File: src/rtl/isqrt_seq.sv
// Iterative integer square root using a restoring digit-by-digit recurrence.
// Resolves STEPS root bits per clock, with optional saturating round-to-nearest.
module isqrt_seq #(
    parameter int unsigned W     = 16,
    parameter int unsigned STEPS = 1,
    parameter int unsigned ROUND = 0
) (
    input  logic             i_clk,
    input  logic             i_rst,
    input  logic             i_start,
    input  logic [W-1:0]     i_x,
    output logic             o_ready,
    output logic             o_done,
    output logic [W/2-1:0]   o_y,
    output logic [W/2:0]     o_rem,
    output logic             o_sat
);

    localparam int unsigned H  = W / 2;
    localparam int unsigned N  = W / (2 * STEPS);
    localparam int unsigned RW = H + 2;
    localparam int unsigned CW = $clog2(N + 1);

    typedef enum logic [1:0] {StIdle, StCalc, StDone} state_e;

    state_e          state_q;
    logic [W-1:0]    x_q;
    logic [H-1:0]    root_q;
    logic [RW-1:0]   rem_q;
    logic [CW-1:0]   cnt_q;

    logic [W-1:0]    x_n;
    logic [H-1:0]    root_n;
    logic [RW-1:0]   rem_n;
    logic [RW-1:0]   rem_sh;
    logic [RW-1:0]   trial;
    logic [H-1:0]    y_fin;
    logic            sat_fin;

    // STEPS iterations chained combinationally; x is consumed MSB pair first.
    always_comb begin
        x_n    = x_q;
        root_n = root_q;
        rem_n  = rem_q;
        rem_sh = '0;
        trial  = '0;
        for (int s = 0; s < int'(STEPS); s++) begin
            rem_sh = {rem_n[RW-3:0], x_n[W-1 -: 2]};
            trial  = {root_n, 2'b01};
            if (rem_sh >= trial) begin
                rem_n  = rem_sh - trial;
                root_n = {root_n[H-2:0], 1'b1};
            end else begin
                rem_n  = rem_sh;
                root_n = {root_n[H-2:0], 1'b0};
            end
            x_n = {x_n[W-3:0], 2'b00};
        end
    end

    // rem > root means x > r^2 + r, i.e. sqrt(x) lies past r + 0.5.
    always_comb begin
        y_fin   = root_n;
        sat_fin = 1'b0;
        if ((ROUND != 0) && (rem_n > {2'b00, root_n})) begin
            if (&root_n) begin
                y_fin   = '1;
                sat_fin = 1'b1;
            end else begin
                y_fin = root_n + H'(1);
            end
        end
    end

    always_ff @(posedge i_clk) begin
        if (i_rst) begin
            state_q <= StIdle;
            x_q     <= '0;
            root_q  <= '0;
            rem_q   <= '0;
            cnt_q   <= '0;
            o_done  <= 1'b0;
            o_y     <= '0;
            o_rem   <= '0;
            o_sat   <= 1'b0;
        end else begin
            unique case (state_q)
                StIdle: begin
                    if (i_start) begin
                        x_q     <= i_x;
                        root_q  <= '0;
                        rem_q   <= '0;
                        cnt_q   <= CW'(N);
                        state_q <= StCalc;
                    end
                end
                StCalc: begin
                    x_q    <= x_n;
                    root_q <= root_n;
                    rem_q  <= rem_n;
                    cnt_q  <= cnt_q - CW'(1);
                    if (cnt_q == CW'(1)) begin
                        state_q <= StDone;
                        o_done  <= 1'b1;
                        o_y     <= y_fin;
                        o_rem   <= rem_n[H:0];
                        o_sat   <= sat_fin;
                    end
                end
                StDone: begin
                    o_done  <= 1'b0;
                    state_q <= StIdle;
                end
                default: state_q <= StIdle;
            endcase
        end
    end

    assign o_ready = (state_q == StIdle);

endmodule

File: config.mk
export PLATFORM = ihp-sg13g2
export DESIGN_NAME = isqrt_seq
export DESIGN_NICKNAME = d
export VERILOG_FILES = /design/src/rtl/isqrt_seq.sv
export SDC_FILE = /design/constraint.sdc
export NUM_CORES = 1
export LEC_CHECK = 0
export ABC_AREA = 1
export BUFFER_PORTS_ARGS = -buffer_cell sg13g2_buf_2
export CAP_MARGIN = 30
export CORE_UTILIZATION = 50
export DETAILED_ROUTE_END_ITERATION = 16
export PLACE_DENSITY = 0.83
export SYNTH_ARGS = -nofsm -noshare
export SYNTH_HDL_FRONTEND = slang
export SYNTH_SLANG_ARGS = --single-unit
File: constraint.sdc
create_clock -name i_clk -period 4.4 [get_ports i_clk]
set_clock_uncertainty 0.15 [all_clocks]
set_input_delay 0.88 -clock i_clk [delete_from_list [all_inputs] [get_ports i_clk]]
set_output_delay 0.88 -clock i_clk [all_outputs]
set_load 0.02 [all_outputs]
Word-level counts from Yosys, hierarchy flattened:

Cells that the tools add are included.

* register bits after elaboration: 56
* output and inout port bits: 20

* magnitude comparators: 1
* multiplexer cells: 15
* reductions and logical operators: 7
* $add $sub $neg: 2
* equality and inequality tests: 5

Operators by type and width (number)
* $pmux 16 s2: 1
* $pmux 8 s2: 2
* $mux 16: 1
* $mux 8: 2
* $ge 10x10->1: 1
* $mux 9: 1
* $sub 9x9->9: 1
* $pmux 4 s2: 1
* $reduce_and 2->1: 4
* $eq 4x1->1 const B: 1
* $mux 2: 2
* $mux 4: 1
* $ne 2x2->1 const B: 2
* $pmux 2 s2: 1
* $reduce_bool 2->1: 2
* $sub 4x1->4 const B: 1
* $eq 2x1->1 const B: 1
* $eq 2x2->1 const B: 1
* $logic_not 2->1: 1
* $mux 1: 2
* $pmux 1 s2: 1

Depth between registers and ports, before layout:

Gate-level depths: netlist (run 1).

* depth in word-level cells: 3
* mapped depth: 20
* mapped depth without buffers: 20

Least setup slack after synthesis (run 1):

OpenSTA, ideal clock, no wires.

* path type: input-to-reg
* from: input port i_start
* to: register rem_q[7]
* buffers on the path: 2
* path slack: 2620 ps
* data required time: 4124 ps
* arrival time: 1503 ps
* stages on the path: 7
* library setup time: 126 ps
* cells stage by stage: inv_1 a21oi_1 inv_1 buf_1 buf_1 nand2_1 a21oi_1

* word-level cells in the longest chain between the ends: 2

RTL lines
* start: declaration: line 10 `input logic i_start,`
* $ne 2x2->1 (no source line)
* $reduce_and 2->1 (no source line)
* end signal: assignment: line 100 `rem_q <= rem_n;`
* end: declaration: line 29 `logic [RW-1:0] rem_q;`

No other way between the ends.
A chain may end at the register's enable or synchronous reset.

Worst setup path in the final report (run 1):

* from: register root_q[0]
* to: register rem_q[5]

* word-level cells in the longest chain between the ends: 3
* elaborated cells on any way between the ends: 4

RTL lines
* start: declaration: line 28 `logic [H-1:0] root_q;`
* start signal: assignment: line 99 `root_q <= root_n;`
* $sub 9x9->9 / $ge 10x10->1 (equally long branches): line 51, 50
* $mux 9 *: line 50 `if (rem_sh >= trial) begin`
* $pmux 8 s2 *: line 87 `unique case (state_q)`

Every way passes the cells marked *; elsewhere a longest branch is shown, timed or not.

==> results.md, run 1 <==
Timing:
- The slew of the pin with the lowest slew margin is 0.3216 ns.
- The total count of max-transition violations in the final report came to 0.
- The count of final hold-check violations is 0.
- The fmax is 514.7 MHz.
- Setup violations remaining at the end of the flow were counted as 0.
- The sum of negative setup slack is 0 ns.
- The number of max-fanout violations in the final report is 0.
- Setup repair after global routing left no endpoint under its margin.
- Of the available clock period, the critical path in the final layout requires 0.4416.
- Counting I/O delays and the setup requirement, the final critical path takes 1.943 ns.
- Headroom to the max-slew limit came out at 0.8717.

Floorplan:
- The tap cell count is 0.
- The initial standard-cell utilization of the core is 0.5163.
- The core region is 9907 um2.
- The floorplan has 26 rows.
- The floorplan step defined a die boundary enclosing 18530 um2.
- The die is 136.1 um tall.
- The chip width is 136.1 um.
- 39 I/O pins were placed.

Synthesis:
- The cell area after technology mapping is 5115 um2.
- In this run the mean area of a mapped cell was 15.74 um2.
- In this run, synthesis produced a sequential element count of 56.
- The count of warnings emitted by yosys is 1.
- The number of distinct library cells after synthesis is 23.
- The share of synthesized area in the top cell type comes to 0.5364.
- The synthesized design spends more area on one cell type than any other, namely sg13g2_dfrbpq_1.
- In the post-synthesis netlist, the biggest area contributors are sg13g2_dfrbpq_1 54%, sg13g2_a21oi_1 9.8%, sg13g2_o21ai_1 6.0%, sg13g2_nand2_1 5.0%, sg13g2_nand2_2 3.2%.
- After technology mapping, the gate count stands at 325.
- The sequential cell area fraction in the yosys report is 0.5364.

Finish:
- The share of final-layout standard cells stronger than drive strength 1 is 0.1508.
- The number of nets in the layout is 452.
- The number of diodes added for antenna fixing is 0.
- The layout has 539 filler cells.
- The layout overhead on the synthesized area is 17.49%.

Critical path:
- The arrival time of the worst setup path is 1.90 ns.
- The reg2reg setup slack is 2.46 ns.
- The data required time at the worst endpoint is 4.36 ns.
- STA classifies the critical path endpoint as a register.
- The origin of the critical flop-to-flop path is root_q[0]$_SDFFE_PP0P_.
- Of all nets on the critical path, the largest fanout is 8.
- The length in cells of the worst reg-to-reg path is 21.
- The most critical setup path has its startpoint at root_q[0]$_SDFFE_PP0P_.
- The type of origin of the critical path is a register.
- The critical path start-end classification is register to register.
- In this run the critical register-to-register path is captured at rem_q[5]$_SDFFE_PP0P_.

Global route:
- The number of global-route vias before repair is 2402.
- Entering global routing, the biggest net connects 9 pins.
- For this run, the total global-route usage over all layers was measured as 0.06772.
- The number of antenna violations at the first check in global routing is 0.
- The overall overflow remaining after global route is 0.
- The first global-routing pass estimated 14.14 mm of wire.

Detailed routing:
- Before antenna repair, the detailed router went through 4 iterations.
- The routed layout has 2345 vias.
- The routed design has 8.755 mm of wire.
- In the routed design, unresolved DRC markers number 0.
- The detail-routed via count per cell is 5.441.
- In this run, the number of DRC markers left after iteration 0 of detailed routing was 136.
- The mean routed wirelength per cell is 20.31 um.
- The post-route antenna net violation count is 0.

Clock tree:
- After clock tree synthesis, the clock-pin slew on the worst setup and hold paths is 0.05 ns.
- Buffers inserted during clock tree synthesis total 9.
- The clock latency on the worst-skew pair is 0.23 ns.
- The buffer count from post-CTS setup fixing is 0.
- The H-tree was split into 3 levels.
- The clock drives 56 sinks.
- In this run, post-CTS repair resized a total of 0 instances.
- In this run, post-CTS hold repair placed 0 buffers.
- The number of buffers on the longest clock path is 2.
- The CTS tree is done.
- The root cell of the clock tree is sg13g2_buf_4.

Placed design:
- The total half-perimeter wirelength after legalization and detailed placement is 6.895 mm.
- Routability-driven placement finished with a final weighted congestion of 0.4544.
- Port buffering added 37 buffers.

Power and ir drop:
- Across the VDD grid, the largest voltage drop is 3.619 mV.
- Summed over all cells, the static leakage comes to 266.9 nW.
- Summing internal, switching and leakage power gives 0.001383 W.
- Power spread over the standard cell area amounts to 230.2 nW/um2.

Flow run:
- The number of max-cap violations is 0.

Worst hold path:
- The worst hold path terminates at o_y[2]$_SDFFE_PP0P_.
- The number of instances on the worst hold path is 2.
- In this run the most critical hold path is launched from o_y[2]$_SDFFE_PP0P_.
- The type of the worst min-delay path is register to register.

Run status:
- The run finished with clean final reports.
cells in the mapped netlist (all sizes together):
library cell / n
tiehi: 1
xor2: 1
nand2: 50
xnor2: 11
nor2: 20
nand3: 14
nand4: 1
tielo: 1
a21oi: 55
o21ai: 34
a22oi: 11
inv: 23
buf: 19
nand2b: 8
dfrbpq: 56
nand3b: 1
nor4: 3
and3: 1
nor2b: 15
flip-flops by register name, summed over array words and instances (netlist names):
| signal | count |
|---|---|
| rem_q | 8 |
| o_y | 8 |
| state_q | 2 |
| cnt_q | 4 |
| root_q | 8 |
| x_q | 16 |
| o_done | 1 |
| o_rem | 9 |
per-layer routing:
layer,track usage,vias to the layer above,routed length (um)
Metal5,0,-,0
Metal4,0,0,163
Metal3,0.09902,34,3483
Metal2,0.1815,1019,5108
Metal1,-,1292,-
area by class of cell:
type	instances	area (um2)	area share
tie	57	413.7	0.06884
inverter	23	136.1	0.02264
timing repair buffer	61	509.8	0.08484
sequential	56	2743	0.4565
multi-input combinational	225	2076	0.3454
clock buffer	9	130.6	0.02174
cells in the final DEF, fill, tap and decap left out, types with 2 or more instances in the layout:
cell type and count:
sg13g2_nand2_2 15, sg13g2_buf_2 37, sg13g2_nand2b_1 8, sg13g2_tiehi 56, sg13g2_nor2_2 2, sg13g2_nand2_1 35
sg13g2_buf_1 24, sg13g2_nand3_1 14, sg13g2_nor2b_1 15, sg13g2_buf_4 9, sg13g2_xnor2_1 11, sg13g2_inv_4 2
sg13g2_nor2_1 18, sg13g2_inv_1 21, sg13g2_a22oi_1 11, sg13g2_nor4_1 3, sg13g2_a21oi_1 55, sg13g2_dfrbpq_1 56
sg13g2_o21ai_1 34
where the power goes:
group / internal (W) / switching [W] / total, W
Clock: 0.0000754 / 0.0000992 / 0.000175
Combinational: 0.000154 / 0.000276 / 0.000430
Sequential: 0.000749 / 0.0000286 / 0.000778
Total: 0.000979 / 0.000404 / 0.00138
per-stage QoR:
step | setup slack (ns) | cell area, um2 | std cells | utilization | hold slack [ns]
2_1_floorplan | 2.620 | 5514 | 380 | - | 0.1382
3_3_place_gp | 2.493 | 5879 | 422 | 0.5934 | 0.1335
3_5_place_dp | 2.427 | 5879 | 422 | 0.5934 | 0.1389
4_1_cts | 2.479 | 6009 | 431 | 0.6066 | 0.1542
5_1_grt | 2.295 | 6009 | 431 | 0.6066 | 0.1724
6_report | 2.457 | 6009 | 431 | 0.6066 | 0.1496
worst max path at each step:
stage | endpoint | slack [ns] | cells after the start
finish | rem_q[5]$_SDFFE_PP0P_ | 2.46 | 21
global route | rem_q[5]$_SDFFE_PP0P_ | 2.29 | 21
CTS | rem_q[5]$_SDFFE_PP0P_ | 2.48 | 21
detailed placement | x_q[11]$_SDFFE_PP0P_ | 2.43 | 7
global placement | rem_q[7]$_SDFFE_PP0P_ | 2.49 | 7
floorplan | rem_q[7]$_SDFFE_PP0P_ | 2.62 | 7
critical path: stages (launching register included):
cell             delay [ns]
sg13g2_dfrbpq_1        0.24
sg13g2_inv_4           0.05
sg13g2_nor2_2          0.06
sg13g2_o21ai_1         0.09
sg13g2_nand2_1         0.06
sg13g2_nand2_2         0.06
sg13g2_nand2_2         0.04
sg13g2_nand2_2         0.06
sg13g2_nand2_2         0.04
sg13g2_nand2_2         0.06
sg13g2_nand2_2         0.04
sg13g2_nand2_2         0.06
sg13g2_nand2_2         0.04
sg13g2_nand2_2         0.06
sg13g2_nand2_2         0.05
sg13g2_nand2_2         0.08
sg13g2_nand2_2         0.05
sg13g2_buf_1           0.20
sg13g2_inv_4           0.10
sg13g2_nand2_2         0.05
sg13g2_nand3_1         0.10
sg13g2_a21oi_1         0.09
kinds of logic (layout without fill, tap and decap cells):
group	after synthesis	after routing	share of synthesized area
xor gates and xnor gates	12	12	0.03406
other	2	57	0.002838
AOI/OAI and AO/OA	100	100	0.1812
DFF	56	56	0.5364
and+or+nand+nor	113	113	0.1905
buffers and inverters	42	93	0.05499
Power figures use the tool's default switching activity.
==> run 2: changes to the inputs <==
--- a/config.mk
+++ b/config.mk
@@ -5,12 +5,12 @@
 export SDC_FILE = /design/constraint.sdc
 export NUM_CORES = 1
 export LEC_CHECK = 0
-export ABC_AREA = 1
+export ABC_AREA = 0
 export BUFFER_PORTS_ARGS = -buffer_cell sg13g2_buf_2
 export CAP_MARGIN = 30
 export CORE_UTILIZATION = 50
 export DETAILED_ROUTE_END_ITERATION = 16
-export PLACE_DENSITY = 0.83
+export PLACE_DENSITY = 0.82
 export SYNTH_ARGS = -nofsm -noshare
 export SYNTH_HDL_FRONTEND = slang
 export SYNTH_SLANG_ARGS = --single-unit
==> constraint.sdc (replaced) <==
create_clock -name i_clk -period 2 [get_ports i_clk]
set_clock_uncertainty 0.15 [all_clocks]
set_input_delay 0.4 -clock i_clk [delete_from_list [all_inputs] [get_ports i_clk]]
set_output_delay 0.4 -clock i_clk [all_outputs]
set_load 0.02 [all_outputs]
==> run 2 against run 1 <==
Utilization fell by 0.96 points. Clock-buffer cell count stayed put. Register-to-register slack worse by 2.3 ns. First-iteration DRC count rose by 62%. Non-clock buffer count is 24 higher. Die area grew 13%. Worst setup slack worse by 2.3 ns. Largest power group unchanged. Cell count grew 23%. Synthesized cell count increased by 26%.
==> results.md, run 2 <==
Timing:
- The count of final hold-check violations is 0 (unchanged).
- The headroom to the max-slew limit is 0.8442 (-0.02749).
- The fmax came to 542.7 MHz (+5.4%).
- The share of the cycle needed by the critical path after routing is 0.9213 (+0.4798).
- The sum of negative setup slack is 0 ns (unchanged).
- The post-route minimum period is 1.843 ns (-0.1002 ns).
- The total setup violations reported at the end of the flow came to 0 (unchanged).
- The total count of max-transition violations in the final report is 0 (unchanged).
- The slew of the pin with the lowest slew margin was 0.3906 ns (+0.06894 ns).
- The worst-case setup margin in the final layout is 0.1573 ns (-2.300 ns).
- The number of max-fanout violations in the final report is 0 (unchanged).
- Setup repair after global routing left no endpoint under its margin.

Critical path:
- The reg2reg setup slack was 0.16 ns (-2.30 ns).
- The endpoint kind of the worst setup timing path is a register.
- The largest fanout on the critical path came to 8 (unchanged).
- The length in cells of the worst reg-to-reg path is 9 (-57%).
- The type of origin of the critical path is a register.
- The setup path with the least slack is of type register to register.
- Traced cell by cell, the critical path runs through o21ai_1 > a21oi_2 > a221oi_1 > nor4_2 > nor3_2 > buf_2 > buf_1 > or4_2 > nand4_1.
- In this run the critical register-to-register path is launched from x_q[15]$_SDFFE_PP0P_.
- The endpoint identified for the worst register-to-register timing path is rem_q[2]$_SDFFE_PP0P_.
- The timing startpoint of the critical path is x_q[15]$_SDFFE_PP0P_.
- The longest individual stage delay on the worst path is 0.27 ns (+0.03 ns).
- The critical path buffer and inverter count is 2 (-1).
- The critical path ends at rem_q[2]$_SDFFE_PP0P_.
- The arrival time of the worst setup path is 1.81 ns (-0.09 ns).
- The kind of cell adding the most delay to the critical path is simple AND/OR/NAND/NOR gates.
- The data required time at the worst endpoint was 1.96 ns (-2.40 ns).
- The slowest stage of the critical path is the sg13g2_dfrbpq_1 cell.
- The number of logic stages on the critical path including buffering is 9 (-57%).

Synthesis:
- The fraction of post-synthesis cell area in the top cell type by area was 0.4534 (-0.08299).
- Counting instances in the post-synthesis netlist gives the leading cell types as 62 x sg13g2_nand2_1, 56 x sg13g2_dfrbpq_1, 47 x sg13g2_nor2_1.
- The cell taking the most area after synthesis is sg13g2_dfrbpq_1.
- The commonest register cell after synthesis is sg13g2_dfrbpq_1.
- The number of distinct library cells after synthesis is 37 (+61%).
- The flip-flop and latch count after synthesis was 56 (unchanged).
- The cell count after synthesis came to 411 (+26%).
- The most instantiated library cell after synthesis is sg13g2_nand2_1.
- By area the synthesized netlist is led by sg13g2_dfrbpq_1 45%, sg13g2_nand2_1 7.4%, sg13g2_a21oi_1 6.9%, sg13g2_nor2_1 5.6%, sg13g2_nand3_1 3.4%.
- The cell area after technology mapping is 6051 um2 (+18%).
- The mean instance size in the synthesized netlist is 14.72 um2 (-6.5%).
- The sequential cell area fraction in the yosys report is 0.4534 (-0.08299).
- The count of warnings emitted by yosys is 1 (unchanged).

Finish:
- In the final layout, the registers with the most flip-flops are x_q x16, o_rem x9.
- The register with the highest flop count is x_q.
- The total of fill cells in the finished design came to 663 (+23%).
- From synthesis to final layout, the design area changed by 14.27%.
- Leaving out fill and tap cells, the most frequent cells in the layout are 62 x sg13g2_nand2_1, 56 x sg13g2_dfrbpq_1, 56 x sg13g2_tiehi.
- The share of final-layout standard cells stronger than drive strength 1 is 0.1174 (-0.03339).
- The most common cell after layout, fill and taps aside is sg13g2_nand2_1.
- The number of nets in the layout is 549 (+21%).
- The number of flip-flops in the largest register came to 16 (unchanged).
- The final design utilization is 0.5970 (-0.009632).
- The finished layout cell area is 6915 um2 (+15%).
- The number of diodes added for antenna fixing was 0 (unchanged).

Flow run:
- The number of max-cap violations is 0 (unchanged).

Detailed routing:
- The number of detailed-routing iterations run before antenna repair is 4 (unchanged).
- The Metal2 wire length was 6.227 mm (+22%).
- The Metal3 routed wirelength is 4.842 mm (+39%).
- The total length of routed wires is 11.57 mm (+32%).
- The post-route antenna net violation count came to 0 (unchanged).
- The detail-routed via count per cell is 5.956 (+9.5%).
- The total via count in the routed design is 3145 (+34%).
- The length of routed Metal4 wiring is 503 um (+210%).
- The DRC violation count after routing is 0 (unchanged).
- The mean routed wirelength per cell came to 21.92 um (+7.9%).
- The DRC marker count from the first detailed-route iteration came to 220 (+62%).

Power and ir drop:
- The switching component of the power is 0.0007005 W (+73%).
- The overall power came to 0.002741 W (+98%).
- The net switching share of the total power is 0.2556 (-0.03657).
- The sequential power share is 0.611 (+0.049).
- The total leakage power came to 310.8 nW (+16%).
- The highest ir drop seen on vdd is 10.56 mV (+190%).
- The clock share of power is 0.145 (+0.019).
- The cell-internal power is 0.002040 W (+110%).
- The power per standard cell area is 396.3 nW/um2 (+72%).
- The combinational share of power is 0.244 (-0.067).

Placed design:
- The total cell area at the placement stage is 6770 um2 (+15%).
- The number of I/O port buffers was 37 (unchanged).
- The total half-perimeter wirelength after legalization and detailed placement is 9.279 mm (+35%).
- The routability-driven placement congestion ratio is 0.4725 (+4.0%).
- The post-placement setup slack was 0.1443 ns (-2.283 ns).

Global route:
- The overall overflow remaining after global route is 0 (unchanged).
- The wire length of the first global-routing pass is 18.70 mm (+32%).
- The number of antenna violations at the first check in global routing is 0 (unchanged).
- Metal2 is the most crowded layer.
- The largest net degree at the start of global routing was 9 (unchanged).
- The Metal3 track demand over resource in global routing is 0.1158 (+0.01680).
- The Metal4 track demand over resource is 0.0006546 (+0.0006546).
- The number of global-route vias before repair is 3091 (+29%).
- The global-route track usage on Metal2 is 0.1949 (+0.01333).
- The global routing usage summed across all routing layers was 0.07535 (+0.007625).

Worst hold path:
- The number of instances on the worst hold path is 2 (unchanged).
- The type of the worst min-delay path is register to register.

Clock tree:
- The clock transition at the registers of the reported paths came to 0.05 ns (about the same).
- The total of hold buffers inserted after clock tree synthesis is 0 (unchanged).
- The maximum level of the CTS H-tree is 3 (unchanged).
- The tree is rooted in a sg13g2_buf_4.
- The CTS buffer count is 9 (unchanged).
- The clock sink total is 56 (unchanged).
- TritonCTS built the clock tree.
- The clock latency on the worst-skew pair is 0.24 ns (about the same).
- The number of buffers on the longest clock path is 2 (unchanged).

Floorplan:
- The chip width is 145.0 um (+6.5%).
- The count of boundary I/O pins was 39 (unchanged).
- The area inside the core boundary is 11580 um2 (+17%).
- The die span in y is 145.0 um (+6.5%).
- The initial standard-cell utilization of the core came to 0.5224 (+0.006099).
- The number of cell rows is 28 (+7.7%).
- The tap cell count is 0 (unchanged).
- The die area came to 21030 um2 (+13%).

Run status:
- The flow ran to the end, and the final reports show no timing, DRC or antenna violations.
run 2: stage by stage:
stage | std cells | hold WS (ns)
CTS | 527 | 0.1614
detailed placement | 518 | 0.1478
global route | 528 | 0.1731
floorplan | 466 | 0.1277
finish | 528 | 0.1577
global placement | 517 | 0.1401
run 2: cells by family after synthesis:
logic type	after synthesis	share of synthesized area
buf+inv	44	0.07077
other cells	2	0.002399
simple gates	208	0.3017
compound gates	91	0.1456
xor+xnor	7	0.01679
flops	56	0.4534
mux	3	0.009296
run 2: worst min path at each step:
stage,to,startpoint,slack [ns]
finish,o_y[7]$_SDFFE_PP0P_,o_y[7]$_SDFFE_PP0P_,0.16
global route,x_q[0]$_SDFFE_PP0P_,i_x[0],0.17
CTS,o_y[7]$_SDFFE_PP0P_,o_y[7]$_SDFFE_PP0P_,0.16
detailed placement,o_y[7]$_SDFFE_PP0P_,o_y[7]$_SDFFE_PP0P_,0.15
global placement,cnt_q[3]$_SDFFE_PP0P_,cnt_q[3]$_SDFFE_PP0P_,0.14
floorplan,cnt_q[3]$_SDFFE_PP0P_,cnt_q[3]$_SDFFE_PP0P_,0.13
run 2: power by group through the flow:
stage | registers, W | logic (W) | clock network [W]
final | 0.00167 | 0.000669 | 0.000398
after global routing | 0.00168 | 0.000729 | 0.000457
after CTS | 0.00167 | 0.000645 | 0.000412
after detailed placement | 0.00169 | 0.000642 | 0
after global placement | 0.00169 | 0.000602 | 0
after floorplan | 0.00167 | 0.000525 | 0
run 2: cell type report:
cell class / instances / area, um2 / share of cell area
timing repair buffer: 85 / 687.7 / 0.09945
tie: 57 / 413.7 / 0.05983
sequential: 56 / 2743 / 0.3967
inverter: 12 / 67.13 / 0.009709
multi-input combinational: 309 / 2872 / 0.4154
clock buffer: 9 / 130.6 / 0.01889
run 2: what timing repair did:
action | CTS | global route
endpoints found under the setup margin | 0 | 5
setup buffers | 0 | 1
resized for setup | 0 | 1
run 2: per-layer routing:
layer   share of wire  vias up
Metal2           0.54     1389
Metal5              0        -
Metal1              -     1650
Metal4          0.043        0
Metal3           0.42      106
run 2: worst reg2reg max path: stages (launching register included):
cell	delay, ns
sg13g2_dfrbpq_1	0.27
sg13g2_o21ai_1	0.13
sg13g2_a21oi_2	0.13
sg13g2_a221oi_1	0.13
sg13g2_nor4_2	0.24
sg13g2_nor3_2	0.10
sg13g2_buf_2	0.11
sg13g2_buf_1	0.14
sg13g2_or4_2	0.26
sg13g2_nand4_1	0.05
==> run 3: changes to the inputs <==
--- a/config.mk
+++ b/config.mk
@@ -10,7 +10,8 @@
 export CAP_MARGIN = 30
 export CORE_UTILIZATION = 50
 export DETAILED_ROUTE_END_ITERATION = 16
-export PLACE_DENSITY = 0.82
+export PLACE_DENSITY_LB_ADDON = 0.08
+export RECOVER_POWER = 50
 export SYNTH_ARGS = -nofsm -noshare
 export SYNTH_HDL_FRONTEND = slang
 export SYNTH_SLANG_ARGS = --single-unit
==> run 3 against run 2 <==
Sequential power is essentially flat. Clock power is 3% higher. Via count is 4.0% lower. Clock-buffer cell count did not move. First-iteration DRC count fell by 30%. Highest routed layer is now Metal5. Critical path depth shrank 1.
==> results.md, run 3 (synthesized netlist as in run 2, its figures left out) <==
Run status:
- The flow ran to the end, and the final reports show no timing, DRC or antenna violations.

Global route:
- The overall overflow remaining after global route is 0 (unchanged).
- The global routing usage summed across all routing layers is 0.07375 (-0.001600).
- The number of antenna violations at the first check in global routing is 0 (unchanged).
- The wire length of the first global-routing pass came to 18.31 mm (-2.1%).
- The largest net degree at the start of global routing is 9 (unchanged).
- The number of global-route vias before repair is 3108 (+0.55%).

Flow run:
- The number of max-cap violations was 0 (unchanged).

Critical path:
- The critical path in this run is classified as register to register.
- The largest fanout on the critical path is 8 (unchanged).
- The endpoint kind of the worst setup timing path is a register.
- The arrival time of the worst setup path was 1.73 ns (-0.08 ns).
- The type of origin of the critical path is a register.
- The data required time at the worst endpoint is 1.96 ns (about the same).

Placed design:
- The total half-perimeter wirelength after legalization and detailed placement is 8.587 mm (-7.5%).
- The total cell area at the placement stage is 6731 um2 (-0.56%).
- The number of placed instances, taps included came to 511 (-1.4%).
- The routability-driven placement congestion ratio was 0.4734 (+0.19%).
- The number of I/O port buffers is 37 (unchanged).

Clock tree:
- The root cell of the clock tree is sg13g2_buf_4.
- The clock latency on the worst-skew pair is 0.24 ns (about the same).
- The buffer count from post-CTS setup fixing is 0 (unchanged).
- The number of buffers on the longest clock path is 2 (unchanged).
- The total of hold buffers inserted after clock tree synthesis came to 0 (unchanged).
- The clock sink total is 56 (unchanged).
- The post-cts resize count came to 0 (unchanged).
- The maximum level of the CTS H-tree is 3 (unchanged).
- The CTS buffer count is 9 (unchanged).
- TritonCTS built the clock tree.
- The clock transition at the registers of the reported paths is 0.06 ns (about the same).

Timing:
- The number of max-fanout violations in the final report was 0 (unchanged).
- The post-route minimum period was 1.774 ns (-0.06889 ns).
- The headroom to the max-slew limit is 0.8090 (-0.03526).
- The fmax came to 563.8 MHz (+3.9%).
- Setup repair after global routing left no endpoint under its margin.
- The slew of the pin with the lowest slew margin came to 0.4790 ns (+0.08842 ns).
- The count of final hold-check violations is 0 (unchanged).
- The total count of max-transition violations in the final report was 0 (unchanged).
- The total setup violations reported at the end of the flow came to 0 (unchanged).
- The share of the cycle needed by the critical path after routing is 0.8869 (-0.03445).
- The sum of negative setup slack is 0 ns (unchanged).
- The post-route worst hold slack was 0.1564 ns (-0.001278 ns).

Detailed routing:
- The total length of routed wires came to 11.11 mm (-4.0%).
- The total via count in the routed design is 3020 (-4.0%).
- The mean routed wirelength per cell was 21.37 um (-2.5%).
- The DRC violation count after routing is 0 (unchanged).
- The post-route antenna net violation count is 0 (unchanged).
- The DRC marker count from the first detailed-route iteration is 153 (-30%).
- The detail-routed via count per cell is 5.808 (-2.5%).
- The number of detailed-routing iterations run before antenna repair is 4 (unchanged).

Floorplan:
- The area inside the core boundary is 11580 um2 (unchanged).
- The die area is 21030 um2 (unchanged).
- The count of boundary I/O pins is 39 (unchanged).
- The die span in y is 145.0 um (unchanged).
- The chip width is 145.0 um (unchanged).
- The number of cell rows is 28 (unchanged).
- The initial standard-cell utilization of the core is 0.5224 (unchanged).
- The tap cell count came to 0 (unchanged).

Power and ir drop:
- The highest ir drop seen on vdd is 6.190 mV (-41%).
- The power per standard cell area was 396.3 nW/um2 (about the same).
- The switching component of the power is 0.0006917 W (-1.3%).
- The overall power is 0.002704 W (-1.3%).
- The clock share of power is 0.152 (+0.007).
- The combinational share of power was 0.231 (-0.013).
- The cell-internal power is 0.002012 W (-1.4%).
- The sequential power share is 0.617 (+0.006).
- The total leakage power is 314.0 nW (+1.0%).
- The net switching share of the total power came to 0.2558 (about the same).

Finish:
- The number of nets in the layout is 541 (-1.5%).
- From synthesis to final layout, the design area changed by 12.74%.
- The post-layout instance count excluding filler cells is 520 (-1.5%).
- The finished layout cell area is 6822 um2 (-1.3%).
- Counting flops per register, the top entry is x_q.
- The library cells used most frequently in the layout, excluding fill and tap cells, are 62 x sg13g2_nand2_1, 56 x sg13g2_dfrbpq_1, 56 x sg13g2_tiehi, 56 x sg13g2_buf_1, 47 x sg13g2_nor2_1.
- The number of flip-flops in the largest register is 16 (unchanged).
- The share of final-layout standard cells stronger than drive strength 1 is 0.08269 (-0.03473).
- The number of diodes added for antenna fixing is 0 (unchanged).
- Leaving out fill and tap cells, the most frequent cell in the layout is sg13g2_nand2_1.
- The largest registers in the layout are x_q x16, o_rem x9.

Worst hold path:
- The type of the worst min-delay path is register to register.
## run 3: power groups by stage
| stage | Combinational [W] | Sequential (W) | Clock [W] |
|---|---|---|---|
| 2_1_floorplan | 0.000525 | 0.00167 | 0 |
| 3_3_place_gp | 0.000597 | 0.00169 | 0 |
| 3_5_place_dp | 0.000617 | 0.00169 | 0 |
| 4_1_cts | 0.000619 | 0.00167 | 0.000428 |
| 5_1_grt | 0.000692 | 0.00168 | 0.000469 |
| 6_report | 0.000623 | 0.00167 | 0.000411 |
## run 3: final timing paths
kind | from | endpoint | cells past startpoint | slack [ns]
worst max register to register | x_q[15]$_SDFFE_PP0P_ | rem_q[2]$_SDFFE_PP0P_ | 8 | 0.23
worst max-delay path | x_q[15]$_SDFFE_PP0P_ | rem_q[2]$_SDFFE_PP0P_ | 8 | 0.23
worst min register to register | o_y[2]$_SDFFE_PP0P_ | o_y[2]$_SDFFE_PP0P_ | 2 | 0.16
worst min-delay path | o_y[2]$_SDFFE_PP0P_ | o_y[2]$_SDFFE_PP0P_ | 2 | 0.16
## run 3: critical path, cell delays in order, from the launching register on
cell and delay, ns:
sg13g2_dfrbpq_1 0.25, sg13g2_o21ai_1 0.19, sg13g2_a21oi_2 0.13, sg13g2_a221oi_1 0.22, sg13g2_nor4_2 0.11, sg13g2_nor3_2 0.16
sg13g2_buf_1 0.20, sg13g2_or4_2 0.15, sg13g2_nand4_1 0.09
## run 3: layout make-up
| cell class | count | area (um2) |
|---|---|---|
| Multi-Input combinational cell | 309 | 2865 |
| Sequential cell | 56 | 2743 |
| Fill cell | 680 | 4761 |
| Clock buffer | 9 | 130.6 |
| Timing Repair Buffer | 77 | 602.4 |
| Inverter | 12 | 67.13 |
| Tie cell | 57 | 413.7 |
## run 3: metrics by stage
| step | setup slack [ns] | utilization |
|---|---|---|
| 2_1_floorplan | 0.3725 | - |
| 3_3_place_gp | 0.2861 | 0.5811 |
| 3_5_place_dp | 0.2687 | 0.5811 |
| 4_1_cts | 0.2432 | 0.5924 |
| 5_1_grt | 0.09887 | 0.5890 |
| 6_report | 0.2262 | 0.5890 |
## run 3: routing by layer
| layer | up-vias | wire, um | global-route usage |
|---|---|---|---|
| Metal5 | - | 10 | 0 |
| Metal4 | 4 | 382 | 0.001746 |
| Metal3 | 71 | 4985 | 0.1207 |
| Metal2 | 1312 | 5731 | 0.1798 |
| Metal1 | 1633 | - | - |
